--- src/rtl/cla_seq_adder.sv ---
// Byte-serial wide adder: streams latched operands LSB-first through an external 8-bit CLA.
// Result and done pulse come NBYTES+1 cycles after accept; start is honoured only in IDLE.
module cla_seq_adder #(
  parameter int NBYTES = 4
) (
  input  logic                clk,
  input  logic                rstN,
  input  logic                start,
  input  logic [8*NBYTES-1:0] opA,
  input  logic [8*NBYTES-1:0] opB,
  input  logic                cIn,
  output logic                busy,
  output logic                done,
  output logic [8*NBYTES:0]   sum,
  output logic [7:0]          adderA,
  output logic [7:0]          adderB,
  output logic                adderCin,
  input  logic [8:0]          adderSum
);

  localparam int IW = (NBYTES > 1) ? $clog2(NBYTES) : 1;
  localparam logic [IW-1:0] LAST = IW'(NBYTES - 1);

  typedef enum logic [1:0] {
    S_IDLE = 2'd0,
    S_RUN  = 2'd1,
    S_DONE = 2'd2
  } state_t;

  state_t              state;
  state_t              state_nxt;
  logic [IW-1:0]       idx;
  logic                carry;
  logic [8*NBYTES-1:0] a_q;
  logic [8*NBYTES-1:0] b_q;
  logic                last;

  assign last = (idx == LAST);

  always_ff @(posedge clk or negedge rstN) begin
    if (!rstN) state <= S_IDLE;
    else       state <= state_nxt;
  end

  // Adder inputs are zero outside RUN so the shared CLA sees no stale limbs.
  always_comb begin
    state_nxt = state;
    adderA    = '0;
    adderB    = '0;
    adderCin  = 1'b0;
    case (state)
      S_IDLE: if (start) state_nxt = S_RUN;
      S_RUN: begin
        adderA   = a_q[8*idx +: 8];
        adderB   = b_q[8*idx +: 8];
        adderCin = carry;
        if (last) state_nxt = S_DONE;
      end
      S_DONE:  state_nxt = S_IDLE;
      default: state_nxt = S_IDLE;
    endcase
  end

  always_ff @(posedge clk or negedge rstN) begin
    if (!rstN) begin
      idx   <= '0;
      carry <= 1'b0;
      a_q   <= '0;
      b_q   <= '0;
      sum   <= '0;
      busy  <= 1'b0;
      done  <= 1'b0;
    end else begin
      case (state)
        S_IDLE: begin
          if (start) begin
            a_q   <= opA;
            b_q   <= opB;
            carry <= cIn;
            idx   <= '0;
            busy  <= 1'b1;
          end
        end
        S_RUN: begin
          sum[8*idx +: 8] <= adderSum[7:0];
          carry           <= adderSum[8];
          if (last) begin
            sum[8*NBYTES] <= adderSum[8];
            done          <= 1'b1;
          end else begin
            idx <= idx + 1'b1;
          end
        end
        S_DONE: begin
          done <= 1'b0;
          busy <= 1'b0;
        end
        default: begin
          done <= 1'b0;
          busy <= 1'b0;
        end
      endcase
    end
  end

endmodule

--- config.mk ---
export PLATFORM = asap7
export DESIGN_NAME = cla_seq_adder
export DESIGN_NICKNAME = d
export VERILOG_FILES = /design/src/rtl/cla_seq_adder.sv
export SDC_FILE = /design/constraint.sdc
export NUM_CORES = 1
export LEC_CHECK = 0
export BUFFER_PORTS_ARGS = -buffer_cell BUFx2_ASAP7_75t_R
export CAP_MARGIN = 15
export CORE_MARGIN = 1.2
export CORE_UTILIZATION = 61
export CORNER = BC
export CTS_BUF_LIST = BUFx8_ASAP7_75t_R
export DETAILED_ROUTE_END_ITERATION = 8
export PLACE_DENSITY = 0.89
export RECOVER_POWER = 100
export SYNTH_ARGS = -nofsm -noshare
export SYNTH_HDL_FRONTEND = slang
export SYNTH_SLANG_ARGS = --single-unit
--- constraint.sdc ---
# times in ps, capacitances in fF
create_clock -name clk -period 480 [get_ports clk]
set_input_delay 72 -clock clk [delete_from_list [all_inputs] [get_ports clk]]
set_output_delay 72 -clock clk [all_outputs]
set_load 0.5 [all_outputs]
==> reports/qor.yml, run 1 <==
setup_path:
  cp_cell_sequence: "AND3x2 > NOR2x1 > AO21x1"
  crit_buf_inv: 0
  cpLargestDelayFamily: "simple AND/OR/NAND/NOR gates"
  cp_slowest_cell: "AND3x2"
  worstSetupPathType: "flop to flop"
  worst_setup_path_end_kind: "flop"
  critPathArrivalTime_ps: 445
  max_stage_delay_ps: 149
  worstPathMaxFanout: 130
  startpoint_type: "flop"
  critPathRequiredTime_ps: 516
synthesis:
  synth_top_cells_by_count: "DFFASRHQNx1, AO21x1, NAND2x1"
  synth_area_um2: 72.9
  synth_compound_area_frac: 0.162
  async_flop_share: 1.00
  ys_warn_count: 1
  synth_cells: 475
  ys_seq_area_frac: 0.541
  yosysMostFrequentCell: "DFFASRHQNx1"
  synth-xor-area-share: 0
  synth_comb_area_leader: "simple AND/OR/NAND/NOR gates"
  synth_flop_cell: "DFFASRHQNx1"
  synth-simple-area-share: 0.218
  syn_area_per_cell_um2: 0.153
  yosys_register_bits: 104
  netlist.area_leader.share: 0.541
  ys_types: 28
  yosysTopAreaCell: "DFFASRHQNx1"
  synthAdderAreaFrac: 0
  synth_area_leaders: "DFFASRHQNx1, AO21x1, NAND2x1"
hold_path:
  worstHoldPathType: "primary input to flop"
floorplan:
  die_h_um: 13.3
  start_util: 0.638
  ios: 129
  row_count: 39
  die_area_um2: 178
  core_um2: 114
  die_x_um: 13.3
detailed_routing:
  vias: 5295
  drt_iter0_drc: 150
  routed_via_density: 6.90
  wl_per_cell_um: 1.99
  wirelength_mm: 1.53
  final_antenna_net_count: 0
  first_pass_iters: 4
  drc: 0
finish:
  area_delta_synth_final_pct: 19.8
  post-route-util: 0.764
  drive_gt1_frac: 0.248
  insertedDiodeCount: 0
  nNetsFinal: 761
job:
  maxCapViolCount: 1
global_route:
  gr-total-overflow: 0
  grt_max_degree: 131
  grt_usage: 0.104
  grt_pass1_wl_mm: 2.40
  grt_pass1_vias: 4787
cts:
  htreeDepth: 3
  cts_buffers: 9
  cts_resized: 0
  clock_sinks: 104
  insertion_delay_ps: 41
  cts_setup_buffers: 0
  cts-root-buf: "BUFx8"
  cts-hold-fix-buffers: 0
  clock_path_buffers: 2
  cts_tree: "done"
  clk_pin_slew_ps: 16
power:
  p_leak_nw: 38.0
  p_per_area_nw_per_um2: 20200
  ir_worst_vdd_uv: 9060
timing:
  slew_headroom: -0.616
  period_share: 0.854
  finalSetupViolCount: 0
  tightestPinTransition_ps: 517
  setup_tns_ps: 0
  fmax_mhz: 2440
  finalCriticalPeriod_ps: 410
  maxSlewViolCount: 131
  rsz0062_at_grt: "no"
  fin_worst_skew_ps: 2.61
  hold_viol_final: 0
place:
  io_buffers: 128
  place_congestion: 0.555
  dpl.hpwl_mm: 1.13
run_status:
  violations: "max-capacitance violations, max-slew violations"
  outcome: "finished, violations left"
-- worst paths after layout --
kind	from	end	slack, ps	depth (start not counted)
worst min-delay path	opB[3]	b_q[3]$_DFFE_PN0P_	41	2
worst min register to register	idx[1]$_DFFE_PN0P_	idx[1]$_DFFE_PN0P_	45	1
worst max register to register	state[1]$_DFFE_PN0P_	a_q[28]$_DFFE_PN0P_	70	3
min in group asynchronous	rstN	sum[15]$_DFFE_PN0P_	66	1
max in group asynchronous	rstN	a_q[12]$_DFFE_PN0P_	267	2
worst max-delay path	state[1]$_DFFE_PN0P_	a_q[28]$_DFFE_PN0P_	70	3
-- report_power, final --
part           internal (mW)  switching, mW  total (mW)  leakage [nW]
Sequential             0.556          0.124       0.680          11.9
Clock                  0.117          0.110       0.227          2.04
Combinational          0.451          0.411       0.861          24.1
-- cell usage in the layout (no fill, tap or decap), types with 2 or more instances in the layout --
| cell | count |
|---|---|
| BUFx2 | 130 |
| DFFASRHQNx1 | 104 |
| TIEHIx1 | 104 |
| AO21x1 | 99 |
| NAND2x1 | 65 |
| NOR2x1 | 65 |
| INVx1 | 39 |
| AND4x1 | 17 |
| AO33x2 | 16 |
| BUFx8 | 12 |
| AND3x1 | 10 |
| AND5x1 | 8 |
| INVx2 | 3 |
| OR4x1 | 3 |
| AND2x2 | 2 |
| AND3x2 | 2 |
| AO21x2 | 2 |
| OAI21x1 | 2 |
-- layout make-up --
cell class,count,area [um2]
clock inverter,4,0.306
tap,78,2.27
tie,104,4.55
sequential,104,39.4
multi-input combinational,294,27.4
fill,589,26.9
clock buffer,12,2.10
timing repair buffer,130,9.48
inverter,41,1.84
-- stage by stage --
stage	hold WS, ps	cells	total power [mW]	instance area (um2)	setup WS, ps
after floorplan	43.4	578	1.37	77.4	260
after global placement	45.2	751	1.51	85.3	203
after detailed placement	45.9	751	1.52	85.3	199
after CTS	41.0	767	1.75	87.7	153
after global routing	40.1	767	1.82	87.4	84.6
final	41.2	767	1.77	87.4	70.2
-- state kept, by name, indices dropped and copies added (netlist names) --
signal	cells
sum	33
a_q	32
b_q	32
idx	2
state	2
busy	1
carry	1
done	1
-- cell families after synthesis --
group	count (synthesis)
AO/OA/AOI/OAI	122
flip-flops	104
other	1
buffers and inverters	76
AND/OR/NAND/NOR	172
-- worst reg2reg max path, stage by stage, from the launching register on --
cell and delay (ps):
DFFASRHQNx1 95, AND3x2 152, NOR2x1 132, AO21x1 24
-- routing by layer --
| layer | GRT usage | routed length, um | up-vias |
|---|---|---|---|
| M1 | - | - | 1913 |
| M2 | 0.240 | 502 | 2847 |
| M3 | 0.204 | 735 | 464 |
| M4 | 0.0337 | 218 | 71 |
| M5 | 0.0365 | 71 | 0 |
| M6 | 0 | 0 | 0 |
| M7 | 0 | 0 | - |
(Power assumes the default switching activity.)
==> run 2: changes to the inputs <==
Settings changed: CORE_UTILIZATION 61 to 57, PLACE_DENSITY 0.89 to 0.84.
Clock period 480 ps to 410 ps, I/O delays scaled along.
==> reports/qor.yml, run 2 (synthesis gave the netlist of run 1 again) <==
run_status:
  outcome: "complete, no violations"  # was finished, violations left
power:
  p_per_area_nw_per_um2: 23100  # was 20200 nW/um2
  p_leak_nw: 38.1  # was 38.0 nW
  ir_worst_vdd_uv: 12600  # was 9060 uV
setup_path:
  critPathRequiredTime_ps: 446  # was 516 ps
  worstSetupPathType: "flop to flop"  # unchanged
  startpoint: "state[1]$_DFFE_PN0P_"  # unchanged
  r2r_start: "state[1]$_DFFE_PN0P_"  # unchanged
  worstPathMaxFanout: 62  # was 130
  cpLargestDelayFamily: "flip-flops"  # was simple AND/OR/NAND/NOR gates
  ff2ff_setup_slack_ps: 61  # was 70 ps
  endpoint: "a_q[2]$_DFFE_PN0P_"  # was a_q[28]$_DFFE_PN0P_
  cp_cell_sequence: "AND3x4 > BUFx2 > NOR2x1 > AO21x1"  # was AND3x2 > NOR2x1 > AO21x1
  crit_buf_inv: 1  # was 0
  startpoint_type: "flop"  # unchanged
  reg2reg_to: "a_q[2]$_DFFE_PN0P_"  # was a_q[28]$_DFFE_PN0P_
  cp_slowest_cell: "DFFASRHQNx1"  # was AND3x2
  rr_worst_depth: 4  # was 3
  critPathArrivalTime_ps: 385  # was 445 ps
  crit_cells: 4  # was 3
  worst_setup_path_end_kind: "flop"  # unchanged
  max_stage_delay_ps: 96  # was 149 ps
cts:
  clock_path_buffers: 2  # unchanged
  clk_pin_slew_ps: 16  # about the same
  cts_tree: "done"  # unchanged
  cts-hold-fix-buffers: 0  # unchanged
  cts-root-buf: "BUFx8"  # unchanged
  insertion_delay_ps: 42  # was 41 ps
  cts_setup_buffers: 0  # unchanged
  htreeDepth: 3  # unchanged
  clock_sinks: 104  # unchanged
  cts_buffers: 9  # unchanged
  cts_resized: 0  # unchanged
detailed_routing:
  wirelength_mm: 1.53  # about the same
  routedLengthm2_um: 530  # was 502 um
  drc: 0  # unchanged
  routed_via_density: 6.68  # was 6.90
  first_pass_iters: 4  # unchanged
  route.m3.wl_um: 721  # was 735 um
  vias: 5166  # was 5295
  final_antenna_net_count: 0  # unchanged
  wl_m4_um: 204  # was 218 um
  drt_iter0_drc: 156  # was 150
  wl_per_cell_um: 1.97  # was 1.99 um
finish:
  nNetsFinal: 763  # was 761
  final_common_cell: "BUFx2"  # unchanged
  drive_gt1_frac: 0.252  # was 0.248
  area_delta_synth_final_pct: 20.5  # was 19.8%
  regMostFlops: "sum"  # unchanged
  final_cell_mix: "BUFx2, DFFASRHQNx1, TIEHIx1"  # unchanged
  reg.largest.list: "sum x33, a_q x32, b_q x32"  # unchanged
  final-seq-area_um2: 39.4  # unchanged
  nFillCells: 653  # was 589
  insertedDiodeCount: 0  # unchanged
  post-route-util: 0.706  # was 0.764
  largest_reg_flops: 33  # unchanged
  multiInputGateArea_um2: 27.5  # was 27.4 um2
timing:
  slew_headroom: 0.320  # was -0.616
  hold_viol_final: 0  # unchanged
  finalSetupViolCount: 0  # unchanged
  tightestPinTransition_ps: 217  # was 517 ps
  setup_tns_ps: 0  # unchanged
  period_share: 0.851  # was 0.854
  rsz0062_at_grt: "no"  # unchanged
  fmax_mhz: 2860  # was 2440 MHz
  finalCriticalPeriod_ps: 349  # was 410 ps
  fin_worst_skew_ps: 2.91  # was 2.61 ps
  maxSlewViolCount: 0  # was 131
global_route:
  gr-total-overflow: 0  # unchanged
  grt_pass1_wl_mm: 2.43  # was 2.40 mm
  grt_max_degree: 63  # was 131
  grt_pass1_vias: 4823  # was 4787
  grt_usage: 0.0992  # was 0.104
floorplan:
  ios: 129  # unchanged
  die_area_um2: 188  # was 178 um2
  start_util: 0.586  # was 0.638
  die_h_um: 13.7  # was 13.3 um
  die_x_um: 13.7  # was 13.3 um
  core_um2: 124  # was 114 um2
  row_count: 41  # was 39
place:
  place_congestion: 0.547  # was 0.555
  io_buffers: 128  # unchanged
  dpl.hpwl_mm: 1.14  # was 1.13 mm
hold_path:
  holdPathStages: 2  # unchanged
  worstHoldPathType: "primary input to flop"  # unchanged
job:
  maxCapViolCount: 0  # was 1
[run 2: how the worst min path moves through the flow]
stage                  startpoint                   to
6_report                  opB[27]  b_q[27]$_DFFE_PN0P_
3_5_place_dp   idx[1]$_DFFE_PN0P_   idx[1]$_DFFE_PN0P_
5_1_grt                   opB[27]  b_q[27]$_DFFE_PN0P_
4_1_cts                    opB[5]   b_q[5]$_DFFE_PN0P_
3_3_place_gp   idx[1]$_DFFE_PN0P_   idx[1]$_DFFE_PN0P_
2_1_floorplan  idx[1]$_DFFE_PN0P_   idx[1]$_DFFE_PN0P_
[run 2: worst reg2reg max path: cells and delay by family, from the launching register on]
family | cells | stage delay (ps)
buffers and inverters | 1 | 118
DFF | 1 | 96
AOI/OAI and AO/OA | 1 | 20
and+or+nand+nor | 2 | 110
[run 2: metrics by stage]
step	setup slack [ps]	hold WS [ps]	cells	area, um2	power (mW)
6_report	60.9	30.1	773	87.8	2.03
3_5_place_dp	139	46.2	757	85.7	1.78
4_1_cts	91.2	29.7	773	88.2	2.03
5_1_grt	59.2	29.0	773	87.8	2.10
2_1_floorplan	200	43.4	578	77.4	1.60
3_3_place_gp	143	45.1	757	85.7	1.76
[run 2: layout make-up]
cell class,instances,share of cell area
Sequential cell,104,0.449
Multi-Input combinational cell,294,0.313
Timing Repair Buffer,132,0.110
Tie cell,104,0.0518
Tap cell,82,0.0272
Inverter,41,0.0209
Clock buffer,10,0.0199
Clock inverter,6,0.00830
[run 2: per-layer routing]
layer,up-vias,GRT usage,share of wire
M1,1917,-,-
M2,2762,0.231,0.35
M3,420,0.189,0.47
M4,67,0.0317,0.13
M5,0,0.0391,0.045
M6,0,0,0
M7,-,0,0
[run 2: power breakdown]
group	total [mW]	switching, mW	internal [mW]
clock network	0.256	0.136	0.120
logic	0.977	0.480	0.497
registers	0.796	0.145	0.651
==> run 3: changes to the inputs <==
Settings changed: CTS_BUF_LIST BUFx8_ASAP7_75t_R to BUFx2_ASAP7_75t_R.
==> reports/qor.yml, run 3 (synthesis gave the netlist of run 1 again) <==
run_status:
  outcome: "complete, no violations"  # unchanged
floorplan:
  die_area_um2: 188  # unchanged
  row_count: 41  # unchanged
  start_util: 0.586  # unchanged
  die_x_um: 13.7  # unchanged
  die_h_um: 13.7  # unchanged
  ios: 129  # unchanged
  core_um2: 124  # unchanged
timing:
  tightestPinTransition_ps: 206  # was 217 ps
  rsz0062_at_grt: "no"  # unchanged
  hold_viol_final: 0  # unchanged
  finalSetupViolCount: 0  # unchanged
  period_share: 0.871  # was 0.851
  fmax_mhz: 2800  # was 2860 MHz
  maxSlewViolCount: 0  # unchanged
  fin_worst_skew_ps: 5.15  # was 2.91 ps
  setup_tns_ps: 0  # unchanged
  slew_headroom: 0.357  # was 0.320
  finalCriticalPeriod_ps: 357  # was 349 ps
job:
  maxCapViolCount: 0  # unchanged
place:
  place_congestion: 0.547  # unchanged
  dpl.hpwl_mm: 1.14  # unchanged
  placed_cell_area_um2: 85.7  # unchanged
  io_buffers: 128  # unchanged
global_route:
  grt_usage: 0.0990  # was 0.0992
  grt_pass1_vias: 4813  # was 4823
  gr-total-overflow: 0  # unchanged
  grt_pass1_wl_mm: 2.42  # was 2.43 mm
  grt_max_degree: 63  # unchanged
power:
  switching_share: 0.390  # was 0.375
  ir_worst_vdd_uv: 12400  # was 12600 uV
  power_frac_seq: 0.408  # was 0.392
  p_sw_mw: 0.758  # was 0.761 mW
  power_frac_clock: 0.090  # was 0.126
  intPower_mw: 1.19  # was 1.27 mW
  p_leak_nw: 37.0  # was 38.1 nW
  combPwrFrac: 0.502  # was 0.481
  p_per_area_nw_per_um2: 22400  # was 23100 nW/um2
detailed_routing:
  first_pass_iters: 3  # was 4
  wl_per_cell_um: 1.97  # about the same
  routed_via_density: 6.71  # was 6.68
  drc: 0  # unchanged
  vias: 5190  # was 5166
  final_antenna_net_count: 0  # unchanged
  wirelength_mm: 1.52  # was 1.53 mm
  drt_iter0_drc: 159  # was 156
cts:
  cts_resized: 0  # unchanged
  cts-hold-fix-buffers: 0  # unchanged
  clock_path_buffers: 2  # unchanged
  cts_tree: "done"  # unchanged
  clock_sinks: 104  # unchanged
  cts_setup_buffers: 0  # unchanged
  clk_pin_slew_ps: 38  # was 16 ps
  insertion_delay_ps: 52  # was 42 ps
  cts-root-buf: "BUFx2"  # was BUFx8
  cts_buffers: 9  # unchanged
  htreeDepth: 3  # unchanged
finish:
  insertedDiodeCount: 0  # unchanged
  drive_gt1_frac: 0.250  # was 0.252
  area_delta_synth_final_pct: 19.0  # was 20.5%
  final_cell_mix: "BUFx2, DFFASRHQNx1, TIEHIx1"  # unchanged
  reg.largest.list: "sum x33, a_q x32, b_q x32"  # unchanged
  regMostFlops: "sum"  # unchanged
  final_common_cell: "BUFx2"  # unchanged
  nNetsFinal: 763  # unchanged
  final_area_um2: 86.8  # was 87.8 um2
  largest_reg_flops: 33  # unchanged
setup_path:
  crit_path_frequent_cell: "AND2x2"
  worst_setup_path_end_kind: "output port"  # was flop
  max_stage_delay_ps: 98  # was 96 ps
  critPathArrivalTime_ps: 296  # was 385 ps
  cpLargestDelayFamily: "flip-flops"  # unchanged
  cp_cell_sequence: "AND2x2 > AND2x2 > AO33x2 > BUFx2"  # was AND3x4 > BUFx2 > NOR2x1 > AO21x1
  crit_buf_inv: 1  # unchanged
  cp_slowest_cell: "DFFASRHQNx1"  # unchanged
  critPathRequiredTime_ps: 349  # was 446 ps
  startpoint_type: "flop"  # unchanged
  worstPathMaxFanout: 27  # was 62
  worstSetupPathType: "flop to output port"  # was flop to flop
hold_path:
  worstHoldPathType: "primary input to flop"  # unchanged
==> run 3: cell types whose count changed in the layout (fill, tap and decap cells not counted) <==
cell	delta
BUFx2	+9
INVx2	+1
OR4x1	+1
OR4x2	-1
BUFx8	-10
==> run 3: area by class of cell <==
cell class	instances	area (um2)
sequential	104	39.4
fill	673	37.6
multi-input combinational	294	27.5
timing repair buffer	132	9.62
tie	104	4.55
tap	82	2.39
inverter	41	1.84
clock inverter	7	0.787
clock buffer	9	0.656
==> run 3: power by group through the flow <==
stage	Clock, mW	Combinational, mW	Sequential, mW
floorplan	0	0.825	0.779
global placement	0	0.958	0.801
detailed placement	0	0.974	0.804
CTS	0.176	0.976	0.793
global route	0.186	1.03	0.803
finish	0.174	0.976	0.793
==> run 3: metal layers <==
metal / track usage / wire length (um) / share of wire
M2: 0.231 / 531 / 0.35
M3: 0.188 / 718 / 0.47
M4: 0.0306 / 201 / 0.13
M5: 0.0398 / 72 / 0.047
M6: 0 / 0 / 0
M7: 0 / 0 / 0
==> run 3: final timing paths <==
path                                      start             endpoint  slack (ps)  depth (start not counted)
min in group asynchronous                  rstN  a_q[29]$_DFFE_PN0P_          24                          1
max in group asynchronous                  rstN  b_q[23]$_DFFE_PN0P_         238                          2
min reg2reg                  idx[1]$_DFFE_PN0P_   idx[1]$_DFFE_PN0P_          45                          1
min                                     opA[28]  a_q[28]$_DFFE_PN0P_          17                          2
max reg2reg                state[1]$_DFFE_PN0P_  a_q[13]$_DFFE_PN0P_          64                          4
max                        state[1]$_DFFE_PN0P_            adderB[5]          53                          4
==> run 3: per-stage QoR <==
step	setup slack (ps)	power [mW]	hold WS, ps	cells	util
6_report	52.8	1.94	17.0	773	0.698
3_3_place_gp	143	1.76	45.1	757	0.689
3_5_place_dp	139	1.78	46.2	757	0.689
5_1_grt	41.4	2.02	12.5	773	0.698
4_1_cts	76.1	1.95	15.6	773	0.701
2_1_floorplan	200	1.60	43.4	578	-
